## src/rtl/memory_fifo_ctrl.sv

```systemverilog
// 16-entry FIFO controller wrapped around an external latch memory with a fixed read latency.
// Pushes become registered write strobes; a small read FSM fetches the head entry and holds it on the pop port.
module memory_fifo_ctrl #(
  parameter int ADDR_W = 4,
  parameter int DATA_W = 8,
  parameter int RD_LAT = 2
) (
  input  logic              clk,
  input  logic              reset,
  input  logic              push_valid,
  output logic              push_ready,
  input  logic [DATA_W-1:0] push_data,
  output logic              pop_valid,
  input  logic              pop_ready,
  output logic [DATA_W-1:0] pop_data,
  output logic              mem_write,
  output logic              mem_read,
  output logic              mem_activate,
  output logic [ADDR_W-1:0] mem_addrin,
  output logic [ADDR_W-1:0] mem_addrout,
  output logic [DATA_W-1:0] mem_datain,
  input  logic [DATA_W-1:0] mem_dataout,
  input  logic              mem_error,
  output logic              full,
  output logic              empty,
  output logic [ADDR_W:0]   count,
  output logic              err
);

  localparam int DEPTH = 2 ** ADDR_W;
  localparam logic [ADDR_W:0]   DEPTH_C = (ADDR_W + 1)'(DEPTH);
  localparam logic [ADDR_W:0]   CNT_ONE = (ADDR_W + 1)'(1);
  localparam logic [ADDR_W-1:0] PTR_ONE = ADDR_W'(1);
  localparam logic [2:0]        LAT_C   = 3'(RD_LAT);

  typedef enum logic [1:0] {IDLE, WAIT, HOLD} state_t;

  state_t            state, state_nxt;
  logic [ADDR_W-1:0] wr_ptr, rd_ptr;
  logic              wr_pend;
  logic [2:0]        lat;
  logic [ADDR_W:0]   pend_ext;
  logic              push_acc, pop_hs, rd_start, capture;

  assign full       = (count == DEPTH_C);
  assign empty      = (count == '0);
  assign push_ready = !full;
  assign pop_valid  = (state == HOLD);
  assign push_acc   = push_valid && push_ready;
  assign pop_hs     = (state == HOLD) && pop_ready;
  assign pend_ext   = {{ADDR_W{1'b0}}, wr_pend};

  // An entry whose write strobe is still on the bus is not yet readable.
  always_comb begin
    state_nxt = state;
    rd_start  = 1'b0;
    capture   = 1'b0;
    case (state)
      IDLE: begin
        if (count > pend_ext) begin
          state_nxt = WAIT;
          rd_start  = 1'b1;
        end
      end
      WAIT: begin
        if (lat == '0) begin
          state_nxt = HOLD;
          capture   = 1'b1;
        end
      end
      HOLD: begin
        if (pop_ready) state_nxt = IDLE;
      end
      default: state_nxt = IDLE;
    endcase
  end

  always_ff @(posedge clk) begin
    if (reset) begin
      state        <= IDLE;
      wr_ptr       <= '0;
      rd_ptr       <= '0;
      wr_pend      <= 1'b0;
      count        <= '0;
      lat          <= '0;
      err          <= 1'b0;
      mem_write    <= 1'b0;
      mem_read     <= 1'b0;
      mem_activate <= 1'b0;
      mem_addrin   <= '0;
      mem_addrout  <= '0;
      mem_datain   <= '0;
      pop_data     <= '0;
    end else begin
      state        <= state_nxt;
      mem_write    <= push_acc;
      wr_pend      <= push_acc;
      mem_addrin   <= push_acc ? wr_ptr : '0;
      mem_datain   <= push_acc ? push_data : '0;
      mem_read     <= rd_start;
      mem_addrout  <= rd_start ? rd_ptr : '0;
      mem_activate <= push_acc || rd_start;
      if (push_acc) wr_ptr <= wr_ptr + PTR_ONE;
      if (pop_hs)   rd_ptr <= rd_ptr + PTR_ONE;
      if (push_acc && !pop_hs)      count <= count + CNT_ONE;
      else if (!push_acc && pop_hs) count <= count - CNT_ONE;
      // lat counts down the memory latency starting in the cycle mem_read is high.
      if (rd_start)                          lat <= LAT_C;
      else if (state == WAIT && lat != '0)   lat <= lat - 3'd1;
      if (capture) begin
        pop_data <= mem_dataout;
        err      <= err | mem_error;
      end
    end
  end

endmodule

```

## config.mk

```make
export PLATFORM = ihp-sg13g2
export DESIGN_NAME = memory_fifo_ctrl
export DESIGN_NICKNAME = d
export VERILOG_FILES = /design/src/rtl/memory_fifo_ctrl.sv
export SDC_FILE = /design/constraint.sdc
export NUM_CORES = 1
export LEC_CHECK = 0
export BUFFER_PORTS_ARGS = -buffer_cell sg13g2_buf_2
export CORE_UTILIZATION = 31
export CTS_CLUSTER_DIAMETER = 40
export CTS_CLUSTER_SIZE = 4
export DETAILED_ROUTE_END_ITERATION = 10
export GPL_TIMING_DRIVEN = 0
export MAX_ROUTING_LAYER = Metal4
export PLACE_DENSITY_LB_ADDON = 0.12
export RECOVER_POWER = 100
export SYNTH_ARGS = -nofsm -noshare
export SYNTH_HDL_FRONTEND = slang
export SYNTH_SLANG_ARGS = --single-unit
```

## constraint.sdc

```tcl
create_clock -name clk -period 2.1 [get_ports clk]
set_clock_uncertainty 0.05 [all_clocks]
set_input_delay 0.105 -clock clk [delete_from_list [all_inputs] [get_ports clk]]
set_output_delay 0.105 -clock clk [all_outputs]
set_load 0.01 [all_outputs]
```

=== Word level (Yosys, flattened, before mapping) ===
Index checks and enable logic that the tools add are counted.

* Register bits after elaboration: 46
* Logic and storage cells: 60
* Input port bits: 21
* Output and inout bits: 37

* Reduce and logical (&&, ||, !) cells: 19
* Bitwise operators: 3
* $lt $le $gt $ge: 1
* Add/sub/neg operators: 5
* Muxes and demuxes: 12
* Equality and inequality tests: 6

{| class="wikitable"
|+ Operators with widths
! cell !! number
|-
| 2-to-1 mux 2 bit || 5
|-
| 2-to-1 mux 5 bit || 2
|-
| adder 4 x 1 -> 4 bit, second input constant || 2
|-
| case mux 2 bit (3 select lines) || 1
|-
| OR reduction 2 bit || 3
|-
| adder 5 x 1 -> 5 bit, second input constant || 1
|-
| == test 5 bit, second input constant || 1
|-
| > comparator 5 x 1 -> 1 bit || 1
|-
| logical AND 1 bit || 5
|-
| zero test 5 bit || 1
|-
| subtractor 5 x 1 -> 5 bit, second input constant || 1
|-
| 2-to-1 mux 1 bit || 4
|-
| inequality test 2 bit, second input constant || 2
|-
| nonzero test 2 bit || 2
|-
| zero test 1 bit || 3
|-
| zero test 3 bit || 1
|-
| AND reduction 3 bit || 1
|-
| nonzero test 3 bit || 1
|-
| subtractor 3 x 1 -> 3 bit, second input constant || 1
|-
| == test 2 x 1 -> 1 bit, second input constant || 1
|-
| == test 2 bit, second input constant || 1
|-
| zero test 2 bit || 1
|-
| inequality test 2 x 1 -> 1 bit, second input constant || 1
|-
| inverter 1 bit || 2
|-
| other kinds (2) || 2
|}

=== Depth between registers and ports, before layout ===
Gate-level depths: netlist of the first run.

* Depth in word-level cells: 7
* Depth in mapped cells: 6
* Depth with buffers taken out: 4

=== Worst setup path before layout of the first run ===
Ideal clock, no wire load.

* Path kind: register to register
* From: reg count[0]
* To: reg count[1]
* Slack: 1.021 ns
* Cell stages (with the launch flop): 6
* Buffers on the path: 1
* Clock period less this slack: 1.079 ns
* Required time: 1.928 ns
* Setup time: 0.122 ns
* Data arrival time: 0.907 ns
* Cell sequence: dfrbpq_1 buf_4 or4_1 or4_1 nand3_1 mux2_1

* Cells in the longest elaborated chain, start to end: 6
* Elaborated cells on any way between the ends: 11
* Those cells by class: add/sub (2); eq/ne (1); mux (2); reduce/logical (6)

{| class="wikitable"
|+ RTL lines
! element !! line !! source
|-
| from (decl) || 26 || <nowiki>output logic [ADDR_W:0] count,</nowiki>
|-
| from (signal assigned) || 105 || <nowiki>if (push_acc && !pop_hs) count <= count + CNT_ONE;</nowiki>
|-
| from (signal assigned) || 106 || <nowiki>else if (!push_acc && pop_hs) count <= count - CNT_ONE;</nowiki>
|-
| parallel branches: the longest is 6 deep, another holds subtractor 5 x 1 -> 5 bit || -- ||
|}

Several ways; the timed one is not identified. The select of a mux whose other input is x is not followed.
A chain may end at the register's enable or synchronous reset.

=== Worst setup path after layout of the first run ===
* From: reg count[1]
* To: reg mem_datain[7]

* Cells in the longest elaborated chain, start to end: 5

{| class="wikitable"
|+ RTL lines
! element !! line !! source
|-
| == test 5 bit || 45 || <nowiki>assign full = (count == DEPTH_C);</nowiki>
|-
| zero test 1 bit || 47 || <nowiki>assign push_ready = !full;</nowiki>
|-
| logical AND 1 bit || 49 || <nowiki>assign push_acc = push_valid && push_ready;</nowiki>
|-
| inverter 1 bit (no source line) || -- ||
|-
| OR reduction 2 bit (no source line) || -- ||
|-
| to (signal assigned) || 99 || <nowiki>mem_datain <= push_acc ? push_data : '0;</nowiki>
|-
| to (decl) || 21 || <nowiki>output logic [DATA_W-1:0] mem_datain,</nowiki>
|}

Every way passes these cells.

==> impl_metrics.yaml, run 1 <==
pwr:
  p_leak_nw: 435
  power_density_nw_per_um2: 410
  ir_worst_vdd_uv: 2730
yosys:
  synth_top_cell_by_area: "dfrbpq_1"
  synth.area.top_cells: "dfrbpq_1 60%, a21oi_1 4.8%, and2_1 3.8%, xnor2_1 3.1%, nor2_1 2.9%"
  synth_cell_types: 33
  ys_seq_elements: 46
  synth_warnings: 1
  synthCells: 196
  ys_seq_area_share_pct: 59.7
  syn-cell-area_sq_um: 3770
  avgSynthCellArea_sq_um: 19.3
  synth_top_area_share_pct: 59.7
grt:
  antenna_found_initial: 0
  grt_pass1_vias: 1758
  grt_pass1_wl_mm: 11.1
  grt.overflow.total: 0
  grt_max_degree: 9
  grtUsageTotal_pct: 6.70
sta:
  hold_ws_ns: 0.0515
  hold_viol: 0
  min_period_over_period_pct: 74.4
  setup_slack_ns: 0.538
  timing.setup.tns_ns: 0
  tightest_slew_ns: 0.427
  relSlewSlack_pct: 83.0
  setup_viol: 0
  drv_fanout: 0
  drv_slew: 0
  rsz0062_at_grt: "false"
  max_freq_mhz: 640
  period_needed_ns: 1.56
worst_hold_path:
  min_path_cells: 3
  hold_class: "in2reg"
  holdPathEnd: "rd_ptr[1]"
  hp-start: "pop_ready"
floorplan:
  die-area_sq_um: 21100
  io_pins: 58
  die_width_microns: 145
  fp-row-count: 28
  core_area_sq_um: 11600
  initial_core_util_pct: 32.4
  tap_cells: 0
  die_h_microns: 145
layout:
  diodes: 0
  final_nets: 359
  final_cells: 338
  final_layout_size_suffix_gt1_share_pct: 10.4
  area_growth_pct: 32.5
  regArea_sq_um: 2250
  fill_cells: 725
  multi_input_area_sq_um: 1290
  postLayoutCellArea_sq_um: 5000
worst_setup_path:
  crit_path_end_kind: "register"
  reg2reg_to: "mem_datain[7]"
  reg2reg_depth: 7
  path_buf_inv: 3
  r2r_slack_ns: 0.54
  cp_cell_sequence: "buf_1, nor4_2, a21oi_1, nor2b_1, buf_8, buf_1, and2_1"
  cp.required_ns: 2.16
  worstPathArrival_ns: 1.63
  cp_common_cell: "buf_1"
  r2r-start: "count[1]"
  cp_slowest_cell: "nor2b_1"
  max_stage_delay_ns: 0.27
  path_class: "reg2reg"
  path_delay_family: "simple AND/OR/NAND/NOR gates"
  critPathLaunchType: "register"
  path_max_fanout: 8
detailed_routing:
  wl_metal3_mm: 3.06
  drc: 0
  metal2_length_mm: 3.87
  via_per_inst: 4.80
  first_pass_iters: 4
  vias: 1624
  wl_metal4_microns: 53
  drtIter0Drc: 58
  drt_wl_total_mm: 6.99
  antenna_left: 0
  routedWlPerCell_microns: 20.7
run:
  drv_cap: 0
clock_network:
  htree_levels: 3
  clkSinkCount: 46
  cts_inserted_buffers: 9
  clock_path_buffers: 2
  path_clk_slew_ns: 0.04
  cts_tree: "built"
  clock_latency_ns: 0.23
  cts-root-buf: "buf_4"
place:
  gp_congestion: 0.625
  post-place-ws_ns: 0.629
  place_area_sq_um: 4700
  port_buffers: 56
  dpl.cell_count: 310
  hpwl_mm: 5.21
outcome:
  status: "completed"
-- repair_timing --
| item | CTS | global route |
|---|---|---|
| resized for setup | 0 | 0 |
| setup buffers | 0 | 0 |
| hold buffers | 17 | 0 |
| hold endpoints to repair | 17 | 0 |
-- synthesized netlist by cell type (all sizes together) --
| cell type | count |
|---|---|
| a21o | 1 |
| a21oi | 21 |
| a22oi | 2 |
| and2 | 16 |
| and3 | 2 |
| and4 | 2 |
| buf | 9 |
| dfrbpq | 46 |
| inv | 10 |
| mux2 | 3 |
| nand2 | 9 |
| nand2b | 10 |
| nand3 | 5 |
| nand3b | 1 |
| nand4 | 3 |
| nor2 | 15 |
| nor2b | 6 |
| nor3 | 6 |
| nor4 | 8 |
| o21ai | 3 |
| or2 | 5 |
| or3 | 2 |
| or4 | 2 |
| tiehi | 1 |
| xnor2 | 8 |
-- cell usage in the layout (no fill, tap or decap), types with 6 or more instances in the layout --
cell / instances
a21oi_1: 21
and2_1: 16
buf_1: 54
buf_2: 20
buf_4: 9
dfrbpq_1: 46
dlygate4sd3_1: 17
inv_1: 12
nand2_1: 9
nand2b_1: 10
nor2_1: 15
nor2b_1: 6
nor3_1: 6
nor4_1: 7
tiehi: 46
xnor2_1: 8
-- per-stage QoR --
| stage | total power, mW | util [%] |
|---|---|---|
| after floorplan | 1.60 | - |
| after global placement | 1.72 | 39.6 |
| after detailed placement | 1.74 | 40.4 |
| after CTS | 2.12 | 44.0 |
| after global routing | 2.16 | 43.0 |
| final | 2.05 | 43.0 |
-- cell type report --
type	count	area share, %
Timing Repair Buffer	86	16.3
Clock inverter	2	0.218
Clock buffer	9	2.61
Inverter	10	1.09
Buffer	9	2.29
Multi-Input combinational cell	130	25.8
Sequential cell	46	45.1
Tie cell	46	6.68
-- how the worst max path moves through the flow --
stage                  start             to  slack, ns  cells after the start
floorplan           count[0]       count[1]       1.02                      5
global placement    state[0]    pop_data[1]       0.85                      5
detailed placement  count[1]  mem_datain[7]       0.63                      7
CTS                 count[1]  mem_datain[7]       0.62                      7
global route        count[1]  mem_datain[7]       0.32                      7
finish              count[1]  mem_datain[7]       0.54                      7
-- flip-flops by register name, summed over array words and instances (netlist names) --
name          cells
mem_addrin        4
mem_addrout       4
mem_read          1
wr_pend           1
mem_activate      1
pop_data          8
count             5
lat               3
state             2
wr_ptr            4
mem_datain        8
err               1
rd_ptr            4
-- layer usage --
metal   global-route usage (%)  part of all wire, %  vias up
Metal1                       -                    -      933
Metal2                    12.2                   55      681
Metal3                    7.62                   44       10
Metal4                       0                 0.76        0
Metal5                       -                    0        -
-- cells by family (layout without fill, tap and decap cells) --
logic type,after synthesis,in the layout,synth area share [%]
AND/OR/NAND/NOR,92,92,23.8
flip-flops,46,46,59.7
AO/OA/AOI/OAI,27,27,6.83
buffers and inverters,19,116,4.90
XOR/XNOR,8,8,3.08
multiplexers,3,3,1.44
other,1,46,0.192
-- report_power, final --
part           switching (mW)  internal, mW
clock                   0.188         0.160
sequential             0.0354          1.30
combinational           0.190         0.175
total                   0.413          1.63
-- worst reg2reg max path, stage by stage (launching register included) --
cell and delay (ns):
dfrbpq_1 0.20, buf_1 0.17, nor4_2 0.11, a21oi_1 0.26, nor2b_1 0.28, buf_8 0.13
buf_1 0.14, and2_1 0.12
(Power assumes the default switching activity.)
==> inputs of run 2 (changes only) <==
- clock period: 2.1 -> 1.3 ns (I/O delays scaled with it)
==> impl_metrics.yaml, run 2 (same netlist as run 1, synthesis figures left out) <==
detailed_routing:
  wl_metal4_microns: 85
  metal2_length_mm: 3.87
  first_pass_iters: 4
  via_per_inst: 4.74
  antenna_left: 0
  drc: 0
  wl_metal3_mm: 3.05
  drtIter0Drc: 64
  top_layer: "Metal4"
  drt_wl_total_mm: 7.01
  routedWlPerCell_microns: 20.1
  vias: 1649
pwr:
  clockPowerShare_pct: 16.7
  ir_worst_vdd_uv: 4830
  p_sw_share_pct: 20.4
  p_leak_nw: 428
  p_switching_mw: 0.696
  intPower_mw: 2.71
  pwr-share-comb_pct: 19.8
  power_density_nw_per_um2: 659
  seqPwrFrac_pct: 63.5
layout:
  area_growth_pct: 36.9
  post-route-util_pct: 44.4
  top_regs: "mem_datain: 8 flops, pop_data: 8 flops, count: 5 flops"
  final_nets: 369
  final_common_cell: "buf_1"
  final_cell_mix: "52 x buf_1, 46 x tiehi, 45 x dfrbpq_1, 28 x buf_2, 20 x a21oi_1"
  final_layout_size_suffix_gt1_share_pct: 15.5
  diodes: 0
sta:
  relSlewSlack_pct: 90.2
  hold_ws_ns: 0.0674
  min_period_over_period_pct: 93.6
  tightest_slew_ns: 0.245
  period_needed_ns: 1.22
  max_freq_mhz: 822
  drv_slew: 0
  setup_viol: 0
  drv_fanout: 0
  hold_viol: 0
  rsz0062_at_grt: "false"
  timing.setup.tns_ns: 0
worst_setup_path:
  critPathLaunchType: "input pin"
  path_buf_inv: 4
  cp_cell_sequence: "dlygate4sd3_1, buf_2, nand3b_1, buf_4, buf_2, nor3_2, a22oi_1, mux2_1"
  path_max_fanout: 8
  max_stage_delay_ns: 0.34
  worstPathArrival_ns: 1.28
  crit_path_end_kind: "register"
  cp_common_cell: "buf_2"
  path_class: "in2reg"
  path_delay_family: "buffers and inverters"
  cp.required_ns: 1.36
  cp_slowest_cell: "dlygate4sd3_1"
floorplan:
  fp-row-count: 28
  initial_core_util_pct: 32.4
  die_width_microns: 145
  die-area_sq_um: 21100
  core_area_sq_um: 11600
  tap_cells: 0
  die_h_microns: 145
  io_pins: 58
clock_network:
  cts_inserted_buffers: 9
  path_clk_slew_ns: 0.04
  clock_path_buffers: 2
  clock_latency_ns: 0.23
  clkSinkCount: 46
  cts_tree: "built"
  cts-root-buf: "buf_4"
  htree_levels: 3
grt:
  grt.overflow.total: 0
  grt_pass1_wl_mm: 11.1
  grt_max_degree: 9
  grt_pass1_vias: 1781
  antenna_found_initial: 0
  grtUsageTotal_pct: 6.68
place:
  port_buffers: 56
  hpwl_mm: 5.21
  gp_congestion: 0.625
worst_hold_path:
  hold_class: "in2reg"
run:
  drv_cap: 0
outcome:
  status: "completed"
## run 2: changes by cell type in the layout (fill, tap and decap cells not counted), sizes merged
cell	before	now
buf	85	95
dlygate4sd2	2	0
dlygate4sd3	17	19
## run 2: cell type report
class	count	area [sq um]
plain buffers	9	122
inverters	10	54.4
tie cells	46	334
flip-flops and latches	46	2260
clock buffers	9	131
fillers	709	6470
clock inverters	2	10.9
repair buffers	96	925
multi-input cells	130	1330
## run 2: metal layers
metal	vias to the layer above	GRT usage, %
Metal5	-	-
Metal4	0	0
Metal3	12	7.70
Metal2	684	12.0
Metal1	953	-
## run 2: final timing paths
kind | start | to | slack (ns) | cells past startpoint
min reg2reg | rd_ptr[3] | mem_addrout[3] | 0.23 | 1
min | push_valid | wr_ptr[2] | 0.07 | 5
max reg2reg | count[0] | count[1] | 0.09 | 6
max | pop_ready | count[3] | 0.08 | 8
## run 2: through the flow
step	std cells	cell area (sq um)	setup WS, ns	power, mW
floorplan	241	4100	0.221	2.58
global placement	297	4610	0.0535	2.78
detailed placement	310	4700	-0.171	2.81
CTS	343	5190	0.00861	3.44
global route	348	5170	0.00587	3.59
finish	348	5170	0.0835	3.40
## run 2: power groups by stage
stage	combinational [mW]	clock, mW	sequential, mW
floorplan	0.380	0	2.20
global route	0.754	0.661	2.17
detailed placement	0.625	0	2.19
finish	0.674	0.567	2.16
global placement	0.587	0	2.20
CTS	0.679	0.604	2.16
## run 2: worst reg2reg max path: cells and delay by family, from the launching register on
family / cells / stage delay [ns]
AND/OR/NAND/NOR: 3 / 0.49
flip-flops: 1 / 0.20
buffers and inverters: 2 / 0.20
multiplexers: 1 / 0.16
## run 2: what timing repair did
action,4_1_cts,5_1_grt
setup buffers,3,5
pin swaps,1,2
resized for setup,4,5
hold buffers,19,0
endpoints found under the hold margin,19,0
setup endpoints to repair,16,19
==> inputs of run 3 (changes only) <==
- CELL_PAD_IN_SITES_DETAIL_PLACEMENT: unset -> 1
- CELL_PAD_IN_SITES_GLOBAL_PLACEMENT: unset -> 1
==> impl_metrics.yaml, run 3 (same netlist as run 1, synthesis figures left out) <==
worst_hold_path:
  hp-start: "push_valid"
  hold_class: "in2reg"
layout:
  diodes: 0
  final_nets: 370
  area_growth_pct: 37.3
  final_cells: 349
  top_regs: "mem_datain: 8 flops, pop_data: 8 flops, count: 5 flops"
  final_layout_size_suffix_gt1_share_pct: 16.0
  final_cell_mix: "52 x buf_1, 46 x tiehi, 45 x dfrbpq_1, 29 x buf_2, 21 x a21oi_1"
  post-route-util_pct: 44.5
  postLayoutCellArea_sq_um: 5180
  final_common_cell: "buf_1"
worst_setup_path:
  crit_start: "count[0]"
  path_max_fanout: 8
  cp.required_ns: 1.37
  path_class: "reg2reg"
  r2r-start: "count[0]"
  critPathLaunchType: "register"
  worstPathArrival_ns: 1.29
  crit_path_end_kind: "register"
sta:
  drv_slew: 0
  setup_viol: 0
  period_needed_ns: 1.22
  drv_fanout: 0
  hold_viol: 0
  min_period_over_period_pct: 94.0
  tightest_slew_ns: 0.218
  max_freq_mhz: 818
  relSlewSlack_pct: 91.3
  hold_ws_ns: 0.0635
  rsz0062_at_grt: "false"
run:
  drv_cap: 0
place:
  hpwl_mm: 5.87
  place_area_sq_um: 4700
  gp_congestion: 0.619
  dpl.cell_count: 310
  port_buffers: 56
detailed_routing:
  vias: 1664
  antenna_left: 0
  drtIter0Drc: 76
  first_pass_iters: 4
  via_per_inst: 4.77
  drt_wl_total_mm: 7.76
  drc: 0
  routedWlPerCell_microns: 22.2
clock_network:
  path_clk_slew_ns: 0.05
  cts_inserted_buffers: 9
  clock_latency_ns: 0.24
  htree_levels: 3
  clock_path_buffers: 2
  clkSinkCount: 46
  cts-root-buf: "buf_4"
  cts_tree: "built"
grt:
  grt.overflow.total: 0
  grtUsageTotal_pct: 7.31
  antenna_found_initial: 0
  grt_max_degree: 9
  grt_pass1_wl_mm: 12.2
  grt_pass1_vias: 1858
floorplan:
  io_pins: 58
  tap_cells: 0
  die_h_microns: 145
  fp-row-count: 28
  die-area_sq_um: 21100
  core_area_sq_um: 11600
  initial_core_util_pct: 32.4
  die_width_microns: 145
pwr:
  total_power_mw: 3.44
  ir_worst_vdd_uv: 7930
  p_leak_nw: 398
  power_density_nw_per_um2: 663
outcome:
  status: "completed"
run 3: path summary, 6_finish.rpt:
check             slack (ns)  depth (start not counted)             to
setup reg to reg        0.08                          6       count[1]
hold / removal          0.06                          5      wr_ptr[2]
setup / recovery        0.08                          6       count[1]
hold reg to reg         0.24                          1  mem_addrin[3]
run 3: where the power goes:
| group | switching, mW | total [mW] | internal, mW |
|---|---|---|---|
| clock | 0.310 | 0.569 | 0.259 |
| combinational | 0.342 | 0.702 | 0.360 |
| sequential | 0.0627 | 2.16 | 2.10 |
run 3: critical path, cell delays in order (launching register included):
cell      delay [ns]
dfrbpq_1        0.20
buf_4           0.09
buf_2           0.11
or4_1           0.24
or4_1           0.20
nand3_1         0.06
mux2_1          0.16
run 3: per-stage QoR:
| stage | setup WS, ns | setup TNS (ns) |
|---|---|---|
| 3_3_place_gp | 0.0347 | 0 |
| 6_report | 0.0780 | 0 |
| 5_1_grt | 0.00253 | 0 |
| 2_1_floorplan | 0.221 | 0 |
| 3_5_place_dp | -0.161 | -2.36 |
| 4_1_cts | 0.0312 | 0 |
run 3: layer usage:
metal   vias to the layer above  global-route usage [%]  wire length [microns]
Metal5                        -                       -                      0
Metal4                        0                       0                     35
Metal3                        8                    7.84                   3180
Metal2                      693                    13.9                   4540
Metal1                      963                       -                      -
run 3: cell type report:
class	count	area, sq um
repair buffers	97	933
tie cells	46	334
clock buffers	9	131
inverters	10	54.4
fillers	819	6450
flip-flops and latches	46	2260
multi-input cells	130	1330
clock inverters	2	10.9
plain buffers	9	131
run 3: repair_timing:
item	in CTS	in global routing
pin swaps	2	3
endpoints found under the setup margin	16	22
resized for setup	4	9
hold buffers	18	0
hold endpoints to repair	18	0
setup buffers	5	5
